===== src/rtl/panda_risc_v_reg_wb_ctrl_pkg.sv =====
// Shared constants and types for the GPR write-back controller.
package panda_risc_v_reg_wb_ctrl_pkg;

  localparam int unsigned XLEN       = 32;
  localparam int unsigned GPR_NUM    = 32;
  localparam int unsigned GPR_AW     = 5;
  localparam int unsigned WB_REQ_NUM = 3;
  localparam int unsigned WB_IDX_W   = 2;

  typedef logic [WB_IDX_W-1:0] wb_idx_t;
  typedef logic [GPR_AW-1:0]   gpr_addr_t;
  typedef logic [XLEN-1:0]     gpr_data_t;

  localparam wb_idx_t WB_REQ_ALU = 2'd0;
  localparam wb_idx_t WB_REQ_LSU = 2'd1;
  localparam wb_idx_t WB_REQ_MDU = 2'd2;

  typedef struct packed {
    gpr_addr_t rd;
    gpr_data_t data;
  } wb_req_t;

  // Next requester index in rotating order ALU -> LSU -> MDU -> ALU.
  function automatic wb_idx_t rr_next(input wb_idx_t idx);
    return (idx == WB_REQ_MDU) ? WB_REQ_ALU : wb_idx_t'(idx + wb_idx_t'(1));
  endfunction

endpackage


===== src/rtl/panda_risc_v_rr_arbiter_3.sv =====
// Three-way round-robin arbiter; the grant is combinational and the pointer
// moves to the granted requester on every handshake.
module panda_risc_v_rr_arbiter_3
  import panda_risc_v_reg_wb_ctrl_pkg::*;
(
  input  logic                  clk,
  input  logic                  rst_n,
  input  logic                  en,
  input  logic [WB_REQ_NUM-1:0] req_valid,
  output logic [WB_REQ_NUM-1:0] grant_c
);

  wb_idx_t last_grant_q;
  wb_idx_t last_grant_d;
  wb_idx_t cand;
  logic    found;

  // Scan starting one past the last winner; a granted requester is always valid.
  always_comb begin
    grant_c      = '0;
    last_grant_d = last_grant_q;
    found        = 1'b0;
    cand         = rr_next(last_grant_q);
    for (int unsigned k = 0; k < WB_REQ_NUM; k++) begin
      if (en && !found && req_valid[cand]) begin
        grant_c[cand] = 1'b1;
        last_grant_d  = cand;
        found         = 1'b1;
      end
      cand = rr_next(cand);
    end
  end

  // Reset value MDU makes ALU the first-priority requester.
  always_ff @(posedge clk or negedge rst_n) begin
    if (!rst_n) begin
      last_grant_q <= WB_REQ_MDU;
    end else begin
      last_grant_q <= last_grant_d;
    end
  end

endmodule


===== src/rtl/panda_risc_v_reg_wb_ctrl.sv =====
// GPR write-back controller: arbitrates ALU/LSU/MDU onto the single write port,
// tracks pending long-latency destinations and bypasses the write to the read ports.
module panda_risc_v_reg_wb_ctrl
  import panda_risc_v_reg_wb_ctrl_pkg::*;
(
  input  logic              clk,
  input  logic              resetn,

  input  logic              wb_alu_valid,
  input  logic [GPR_AW-1:0] wb_alu_rd,
  input  logic [XLEN-1:0]   wb_alu_data,
  output logic              wb_alu_ready,
  input  logic              wb_lsu_valid,
  input  logic [GPR_AW-1:0] wb_lsu_rd,
  input  logic [XLEN-1:0]   wb_lsu_data,
  output logic              wb_lsu_ready,
  input  logic              wb_mdu_valid,
  input  logic [GPR_AW-1:0] wb_mdu_rd,
  input  logic [XLEN-1:0]   wb_mdu_data,
  output logic              wb_mdu_ready,

  input  logic              lnch_valid,
  input  logic [GPR_AW-1:0] lnch_rd,
  output logic              lnch_ready,

  input  logic [GPR_AW-1:0] rs0_addr,
  input  logic [GPR_AW-1:0] rs1_addr,
  output logic [XLEN-1:0]   rs0_data,
  output logic [XLEN-1:0]   rs1_data,
  output logic              rs0_raw,
  output logic              rs1_raw,
  input  logic [GPR_AW-1:0] waw_rd,
  output logic              waw_hazard,
  output logic              x1_pending,

  output logic              reg_file_wen,
  output logic [GPR_AW-1:0] reg_file_waddr,
  output logic [XLEN-1:0]   reg_file_din,
  output logic [GPR_AW-1:0] reg_file_raddr_p0,
  output logic [GPR_AW-1:0] reg_file_raddr_p1,
  input  logic [XLEN-1:0]   reg_file_dout_p0,
  input  logic [XLEN-1:0]   reg_file_dout_p1
);

  logic [WB_REQ_NUM-1:0] req_valid;
  logic [WB_REQ_NUM-1:0] grant;
  wb_req_t               alu_req;
  wb_req_t               lsu_req;
  wb_req_t               mdu_req;
  wb_req_t               wb_sel;
  logic                  wb_hs;
  logic                  long_hs;
  logic                  lnch_hs;
  logic                  fwd0;
  logic                  fwd1;
  logic [GPR_NUM-1:0]    pending_q;
  logic [GPR_NUM-1:0]    pending_d;

  assign req_valid = {wb_mdu_valid, wb_lsu_valid, wb_alu_valid};
  assign alu_req   = '{rd: wb_alu_rd, data: wb_alu_data};
  assign lsu_req   = '{rd: wb_lsu_rd, data: wb_lsu_data};
  assign mdu_req   = '{rd: wb_mdu_rd, data: wb_mdu_data};

  // Arbiter is disabled in reset so no requester sees ready while resetn is low.
  panda_risc_v_rr_arbiter_3 u_arb (
    .clk       (clk),
    .rst_n     (resetn),
    .en        (resetn),
    .req_valid (req_valid),
    .grant_c   (grant)
  );

  assign wb_alu_ready = grant[WB_REQ_ALU];
  assign wb_lsu_ready = grant[WB_REQ_LSU];
  assign wb_mdu_ready = grant[WB_REQ_MDU];
  assign wb_hs        = |grant;
  assign long_hs      = grant[WB_REQ_LSU] | grant[WB_REQ_MDU];

  always_comb begin
    wb_sel = '0;
    if (grant[WB_REQ_ALU]) begin
      wb_sel = alu_req;
    end else if (grant[WB_REQ_LSU]) begin
      wb_sel = lsu_req;
    end else if (grant[WB_REQ_MDU]) begin
      wb_sel = mdu_req;
    end
  end

  // rd==0 requests are still handshaken, they just never reach the register file.
  assign reg_file_wen      = wb_hs & (wb_sel.rd != '0);
  assign reg_file_waddr    = wb_sel.rd;
  assign reg_file_din      = wb_sel.data;
  assign reg_file_raddr_p0 = rs0_addr;
  assign reg_file_raddr_p1 = rs1_addr;

  assign lnch_ready = resetn & ~pending_q[lnch_rd];
  assign lnch_hs    = lnch_valid & lnch_ready;

  // Clear on long-latency write-back, set on launch; entry 0 stays zero.
  always_comb begin
    pending_d = pending_q;
    if (long_hs) begin
      pending_d[wb_sel.rd] = 1'b0;
    end
    if (lnch_hs) begin
      pending_d[lnch_rd] = 1'b1;
    end
    pending_d[0] = 1'b0;
  end

  always_ff @(posedge clk or negedge resetn) begin
    if (!resetn) begin
      pending_q <= '0;
    end else begin
      pending_q <= pending_d;
    end
  end

  assign fwd0 = reg_file_wen & (reg_file_waddr == rs0_addr);
  assign fwd1 = reg_file_wen & (reg_file_waddr == rs1_addr);

  // Operand bypass: x0 reads zero, a same-cycle write wins over the stored value.
  always_comb begin
    rs0_data = reg_file_dout_p0;
    rs1_data = reg_file_dout_p1;
    if (rs0_addr == '0) begin
      rs0_data = '0;
    end else if (fwd0) begin
      rs0_data = reg_file_din;
    end
    if (rs1_addr == '0) begin
      rs1_data = '0;
    end else if (fwd1) begin
      rs1_data = reg_file_din;
    end
  end

  assign rs0_raw    = pending_q[rs0_addr] & ~fwd0;
  assign rs1_raw    = pending_q[rs1_addr] & ~fwd1;
  assign waw_hazard = pending_q[waw_rd];
  assign x1_pending = pending_q[1];

endmodule


===== config.mk =====
export PLATFORM = ihp-sg13g2
export DESIGN_NAME = panda_risc_v_reg_wb_ctrl
export DESIGN_NICKNAME = d
export VERILOG_FILES = /design/src/rtl/panda_risc_v_reg_wb_ctrl_pkg.sv /design/src/rtl/panda_risc_v_rr_arbiter_3.sv /design/src/rtl/panda_risc_v_reg_wb_ctrl.sv
export SDC_FILE = /design/constraint.sdc
export NUM_CORES = 1
export LEC_CHECK = 0
export ABC_AREA = 1
export BUFFER_PORTS_ARGS = -buffer_cell sg13g2_buf_4
export CELL_PAD_IN_SITES_DETAIL_PLACEMENT = 1
export CELL_PAD_IN_SITES_GLOBAL_PLACEMENT = 2
export CORE_ASPECT_RATIO = 1.4
export CORE_MARGIN = 24
export CORE_UTILIZATION = 23
export DETAILED_ROUTE_END_ITERATION = 10
export MAX_ROUTING_LAYER = Metal4
export PLACE_DENSITY = 0.79
export SYNTH_ARGS = -nofsm -noshare
export SYNTH_HDL_FRONTEND = slang
export SYNTH_HIERARCHICAL = 1
export SYNTH_SLANG_ARGS = --single-unit

===== constraint.sdc =====
create_clock -name clk -period 1.75 [get_ports clk]
set_input_delay 0.0875 -clock clk [delete_from_list [all_inputs] [get_ports clk]]
set_output_delay 0.0875 -clock clk [all_outputs]
set_load 0.1 [all_outputs]

==> flow_summary.json, run 1 <==
{
  "status": "complete, but fails checks",
  "violations": "setup timing",
  "totalPowerFinal_mw": 15.6,
  "critPathCaptureType": "flip-flop",
  "min_period_ps": 2420,
  "start_util_pct": 23.5,
  "critPathSlowestCell": "dfrbpq_2",
  "synth_cell_types": 27,
  "drv_cap": 0,
  "synthesis.area_mm2": 0.0103,
  "synth-seq-cells": 33,
  "irDropWorstVdd_mv": 20.0,
  "fin_util_pct": 45.5,
  "cp-start-kind": "flip-flop",
  "place_hpwl_um": 48700,
  "path_delay_family": "buffers and inverters",
  "crit_path_frequent_cell": "buf_1",
  "drtPass1Iterations": 4,
  "powerDensity_mw_per_mm2": 781,
  "design.core.area_mm2": 0.0440,
  "dp_cells": 1520,
  "drtAntennaViolNets": 0,
  "holdPathEnd": "pending_q[24]",
  "multiInputGateArea_mm2": 0.00766,
  "clockBufferDepth": 2,
  "dp_slack_ps": -508,
  "synth_seq_area_share_pct": 15.7,
  "grt_max_degree": 9,
  "cp.required_ps": 1800,
  "cts-root-buf": "buf_8",
  "fmax_ghz": 0.413,
  "antenna_cells": 0,
  "fp.dieW_um": 227,
  "fill_cells": 3274,
  "grt_usage_pct": 14.7,
  "port_buffers": 320,
  "cp_data_arrival_time_ps": 2470,
  "seq_area_mm2": 0.00162,
  "slew_headroom_pct": 78.2,
  "setup_ws_ps": -670,
  "dr_wl_metal4_um": 3000,
  "io_pins": 321,
  "final_common_cell": "buf_4",
  "vias": 9327,
  "hold_path_class": "in -> reg",
  "cp_num_buf_inv": 24,
  "synth_cells": 1081,
  "htreeDepth": 3,
  "worstSetupPathType": "reg -> reg",
  "cts_sinks": 33,
  "syn_nets": 1282,
  "rows": 65,
  "crit_path_start": "u_arb/last_grant_q[1]",
  "antenna_found_initial": 0,
  "totalWireLength_um": 57600,
  "hold_violations": 0,
  "die-area_mm2": 0.0678,
  "min_period_over_period_pct": 138,
  "clkLatencyLatePin_ps": 170,
  "finalNonFillerCells": 1600,
  "path_clk_slew_ps": 30,
  "setup_viol": 137,
  "max_slew.worst_pin.slew_ps": 546,
  "cts_tree": "built",
  "drv_fanout": 0,
  "path_max_fanout": 7,
  "die_height_um": 299,
  "r2r-end": "u_arb/last_grant_q[0]",
  "gp_congestion": 0.908,
  "holdPathStages": 3,
  "r2r_start": "u_arb/last_grant_q[1]",
  "initialDrtViolationCount": 633,
  "cpPeakStageDelay_ps": 230,
  "r2r_setup_slack_ps": -670,
  "rsz0062_at_grt": "true",
  "n_tap_cell": 0,
  "finalNetCount": 1796,
  "skew_ps": 1.78,
  "hp-start": "lnch_valid",
  "area_growth_pct": 93.9,
  "metal3WireLength_um": 22700,
  "leakagePower_nw": 1560,
  "grt_pass1_wl_um": 78000,
  "drive_above_1_share_pct": 44.0,
  "numCtsBuffers": 9,
  "grt_pass1_vias": 9062,
  "synth_warnings": 4,
  "drc": 0,
  "grt_overflow": 0,
  "hold_ws_ps": 110,
  "avgRoutedWirePerCell_um": 36.0,
  "syn_avg_cell_area_um2": 9.56,
  "reg2regPathDepth": 30,
  "avgViaCountPerCell": 5.83,
  "drt-metal2-wl_um": 31800,
  "final_cell_mix": "226 x buf_4, 154 x buf_8, 147 x nand2_1",
  "slew_viol_final": 0
}
## kinds of logic after synthesis
| logic type | Yosys count | synth area share [%] |
|---|---|---|
| flip-flops | 33 | 15.7 |
| AND/OR/NAND/NOR | 615 | 49.8 |
| XOR/XNOR | 2 | 0.281 |
| AO/OA/AOI/OAI | 198 | 18.3 |
| buffers and inverters | 233 | 16.0 |
## state kept, by name, indices dropped and copies added, names as in the netlist
name and count:
pending_q 31, u_arb/last_grant_q 2
## through the flow
step	setup TNS (ps)	area (um2)
floorplan	-131680	10800
global placement	-33670	16500
detailed placement	-45230	16500
CTS	-48840	19200
global route	-79690	20000
finish	-55560	20000
## synth_stat cells
cell type / n / area share, %
dfrbpq_1: 33 / 16
nor3_1: 5 / 0.44
nand4_1: 33 / 3.5
a21oi_1: 80 / 7.0
o21ai_1: 76 / 6.7
nor2b_1: 24 / 2.1
nand3b_1: 2 / 0.25
and2_1: 2 / 0.18
buf_2: 19 / 1.7
buf_1: 55 / 3.9
nor3_2: 2 / 0.32
nor2_1: 122 / 8.6
nand3_1: 134 / 12
inv_8: 2 / 0.35
nand2_1: 224 / 16
xnor2_1: 2 / 0.28
a21oi_2: 3 / 0.42
a21o_1: 2 / 0.25
inv_1: 141 / 7.4
nand2b_1: 7 / 0.61
inv_2: 3 / 0.21
nor2_2: 48 / 5.1
a22oi_1: 37 / 3.9
nand2_2: 12 / 1.3
buf_4: 4 / 0.56
buf_8: 8 / 1.8
inv_4: 1 / 0.11
## repair_timing
action                     CTS  global route
gates cloned                 0             0
setup endpoints to repair  137           137
hold buffers                 0             0
setup buffers               62            58
pin swaps                   76            82
resized for setup          292            99
## tightest hold or removal path, delay by kind of cell
| kind | cells | cell delay (ps) |
|---|---|---|
| buffers and inverters | 1 | 70 |
| AND/OR/NAND/NOR | 2 | 80 |
## cell type report
type | count | share of cell area [%]
clock inverters | 7 | 0.190
clock buffers | 9 | 1.06
multi-input cells | 815 | 38.2
flip-flops and latches | 33 | 8.09
repair buffers | 589 | 47.7
inverters | 147 | 4.76
## worst max-delay path by stage
stage / to / slack, ps / cells past startpoint
after CTS: rs0_data[10] / -510 / 23
after floorplan: rs0_data[11] / -1350 / 17
after detailed placement: rs1_data[30] / -510 / 21
after global routing: u_arb/last_grant_q[0] / -890 / 30
after global placement: rs1_data[30] / -420 / 21
final: u_arb/last_grant_q[0] / -670 / 30
## power breakdown
part,switching [mW],total (mW),internal (mW)
Sequential,0.300,1.75,1.45
Clock,0.224,0.613,0.389
Combinational,7.58,13.3,5.69
## metal layers
metal,up-vias,GRT usage (%),share of wire (%)
Metal4,0,0.990,5.2
Metal5,-,-,0
Metal2,4453,28.6,55
Metal3,305,14.6,39
Metal1,4569,-,-
Note: power is estimated with default switching activity, not from simulation.
==> run 2, diff against run 1 <==
Settings changed: PLACE_DENSITY 0.79 to unset, PLACE_DENSITY_LB_ADDON set to 0.1.
==> flow_summary.json, run 2 (synthesized netlist as in run 1, its figures left out) <==
{
  "antenna_found_initial": 0,
  "vias": 8892,
  "drtAntennaViolNets": 0,
  "path_max_fanout": 6,
  "irDropWorstVdd_mv": 21.4,
  "hold_violations": 0,
  "final_cell_mix": "228 x buf_4, 172 x nand2_1, 158 x buf_8",
  "drtPass1Iterations": 5,
  "grt_pass1_wl_um": 74800,
  "drv_fanout": 0,
  "port_buffers": 320,
  "fill_cells": 3289,
  "totalPowerFinal_mw": 15.2,
  "drv_cap": 0,
  "clockBufferDepth": 2,
  "dp_slack_ps": -488,
  "htreeDepth": 3,
  "status": "complete, but fails checks",
  "placedInstanceArea_mm2": 0.0164,
  "place_hpwl_um": 46200,
  "finalNonFillerCells": 1584,
  "numCtsBuffers": 9,
  "n_tap_cell": 0,
  "grt_usage_pct": 13.8,
  "area_growth_pct": 91.0,
  "largest_register": "pending_q",
  "powerDensity_mw_per_mm2": 772,
  "cp.required_ps": 1660,
  "crit_path_frequent_cell": "nand2_2",
  "cts_tree": "built",
  "io_pins": 321,
  "gp_congestion": 0.806,
  "drc": 0,
  "leakagePower_nw": 1580,
  "slew_viol_final": 0,
  "seq_area_mm2": 0.00162,
  "multiInputGateArea_mm2": 0.00758,
  "worstSetupPathType": "reg -> out",
  "critPathSlowestCell": "dfrbpq_2",
  "violations": "setup timing",
  "path_clk_slew_ps": 30,
  "cts_sinks": 33,
  "finalNetCount": 1780,
  "skew_ps": 2.53,
  "cp_num_buf_inv": 7,
  "avgViaCountPerCell": 5.61,
  "final_common_cell": "buf_4",
  "max_slew.worst_pin.slew_ps": 364,
  "rows": 65,
  "cp-start-kind": "flip-flop",
  "avgRoutedWirePerCell_um": 33.5,
  "totalWireLength_um": 53000,
  "initialDrtViolationCount": 538,
  "setup_ws_ps": -533,
  "dp_cells": 1521,
  "reg_top3": "pending_q (31), u_arb/last_grant_q (2)",
  "clkLatencyLatePin_ps": 170,
  "path_delay_family": "simple AND/OR/NAND/NOR gates",
  "grt_pass1_vias": 9276,
  "fmax_ghz": 0.438,
  "min_period_over_period_pct": 130,
  "cts-root-buf": "buf_8",
  "antenna_cells": 0,
  "fp.dieW_um": 227,
  "hold_path_class": "in -> reg",
  "cpPeakStageDelay_ps": 230,
  "grt_overflow": 0,
  "slew_headroom_pct": 85.5,
  "fin_area_mm2": 0.0197,
  "critPathCaptureType": "primary output",
  "rsz0062_at_grt": "true",
  "largest_reg_flops": 31,
  "drive_above_1_share_pct": 42.8,
  "design.core.area_mm2": 0.0440,
  "grt_max_degree": 9,
  "worstPathCellList": "buf_2, nor2b_2, nor3_2, nor2_2, nand2_2, inv_2, nand2_2, nand3_1, buf_4, a21oi_2, nand2_2, nand2_2, buf_1, nand2_1, nand2_1, nand2_2, nor2_2, nand2_2, buf_8, buf_16, nand2_2, nand2_2, nor2b_2, buf_8",
  "die_height_um": 299,
  "min_period_ps": 2280,
  "tns_ps": -41380,
  "cp_data_arrival_time_ps": 2200,
  "die-area_mm2": 0.0678,
  "start_util_pct": 23.5,
  "setup_viol": 133
}
## run 2: cell types whose count changed in the layout (fill, tap and decap cells not counted), moves of 4 or more
cell and delta:
buf_8 +4, nand2_2 -25, buf_1 -15, buf_16 -5, nand2_1 +25
## run 2: worst reg2reg max path: cells and delay by family (launching register included)
| kind | cells | stage delay [ps] |
|---|---|---|
| DFF | 1 | 230 |
| AOI/OAI and AO/OA | 2 | 190 |
| buffers and inverters | 7 | 650 |
| and+or+nand+nor | 10 | 700 |
## run 2: path summary, 6_finish.rpt
kind / from / to / slack (ps) / cells after the start
setup / recovery: u_arb/last_grant_q[1] / rs0_data[23] / -530 / 24
setup reg to reg: u_arb/last_grant_q[1] / pending_q[4] / -140 / 19
max in group asynchronous: resetn / pending_q[11] / 720 / 5
min in group asynchronous: resetn / pending_q[27] / 320 / 2
hold / removal: lnch_valid / pending_q[15] / 130 / 3
hold reg to reg: pending_q[11] / pending_q[11] / 290 / 2
## run 2: what timing repair did
item                                   CTS  global route
hold buffers                             0             0
gates resized for setup                296            62
setup endpoints to repair              135           135
endpoints found under the hold margin    0             0
setup buffers                           51            21
pin swaps                               92            57
## run 2: final cells by class
type | instances | area share (%)
Sequential cell | 33 | 8.21
Clock inverter | 7 | 0.193
Inverter | 147 | 4.87
Timing Repair Buffer | 573 | 47.2
Clock buffer | 9 | 1.08
Multi-Input combinational cell | 815 | 38.4
## run 2: power by group
group          total [mW]  switching (mW)  internal, mW
clock               0.624           0.234         0.389
sequential           1.75           0.294          1.45
combinational        12.9            7.37          5.49
## run 2: per-layer routing
| layer | global-route usage [%] | vias to the layer above | wire [um] |
|---|---|---|---|
| Metal1 | - | 4524 | - |
| Metal2 | 24.8 | 4208 | 27700 |
| Metal3 | 16.0 | 160 | 24000 |
| Metal4 | 0.180 | 0 | 1380 |
| Metal5 | - | - | 0 |
## run 2: through the flow
stage                     hold slack, ps  utilization (%)
after floorplan                      185                -
after global placement               281             37.3
after detailed placement             293             37.3
after CTS                            116             43.8
after global routing                 127             44.9
final                                128             44.9
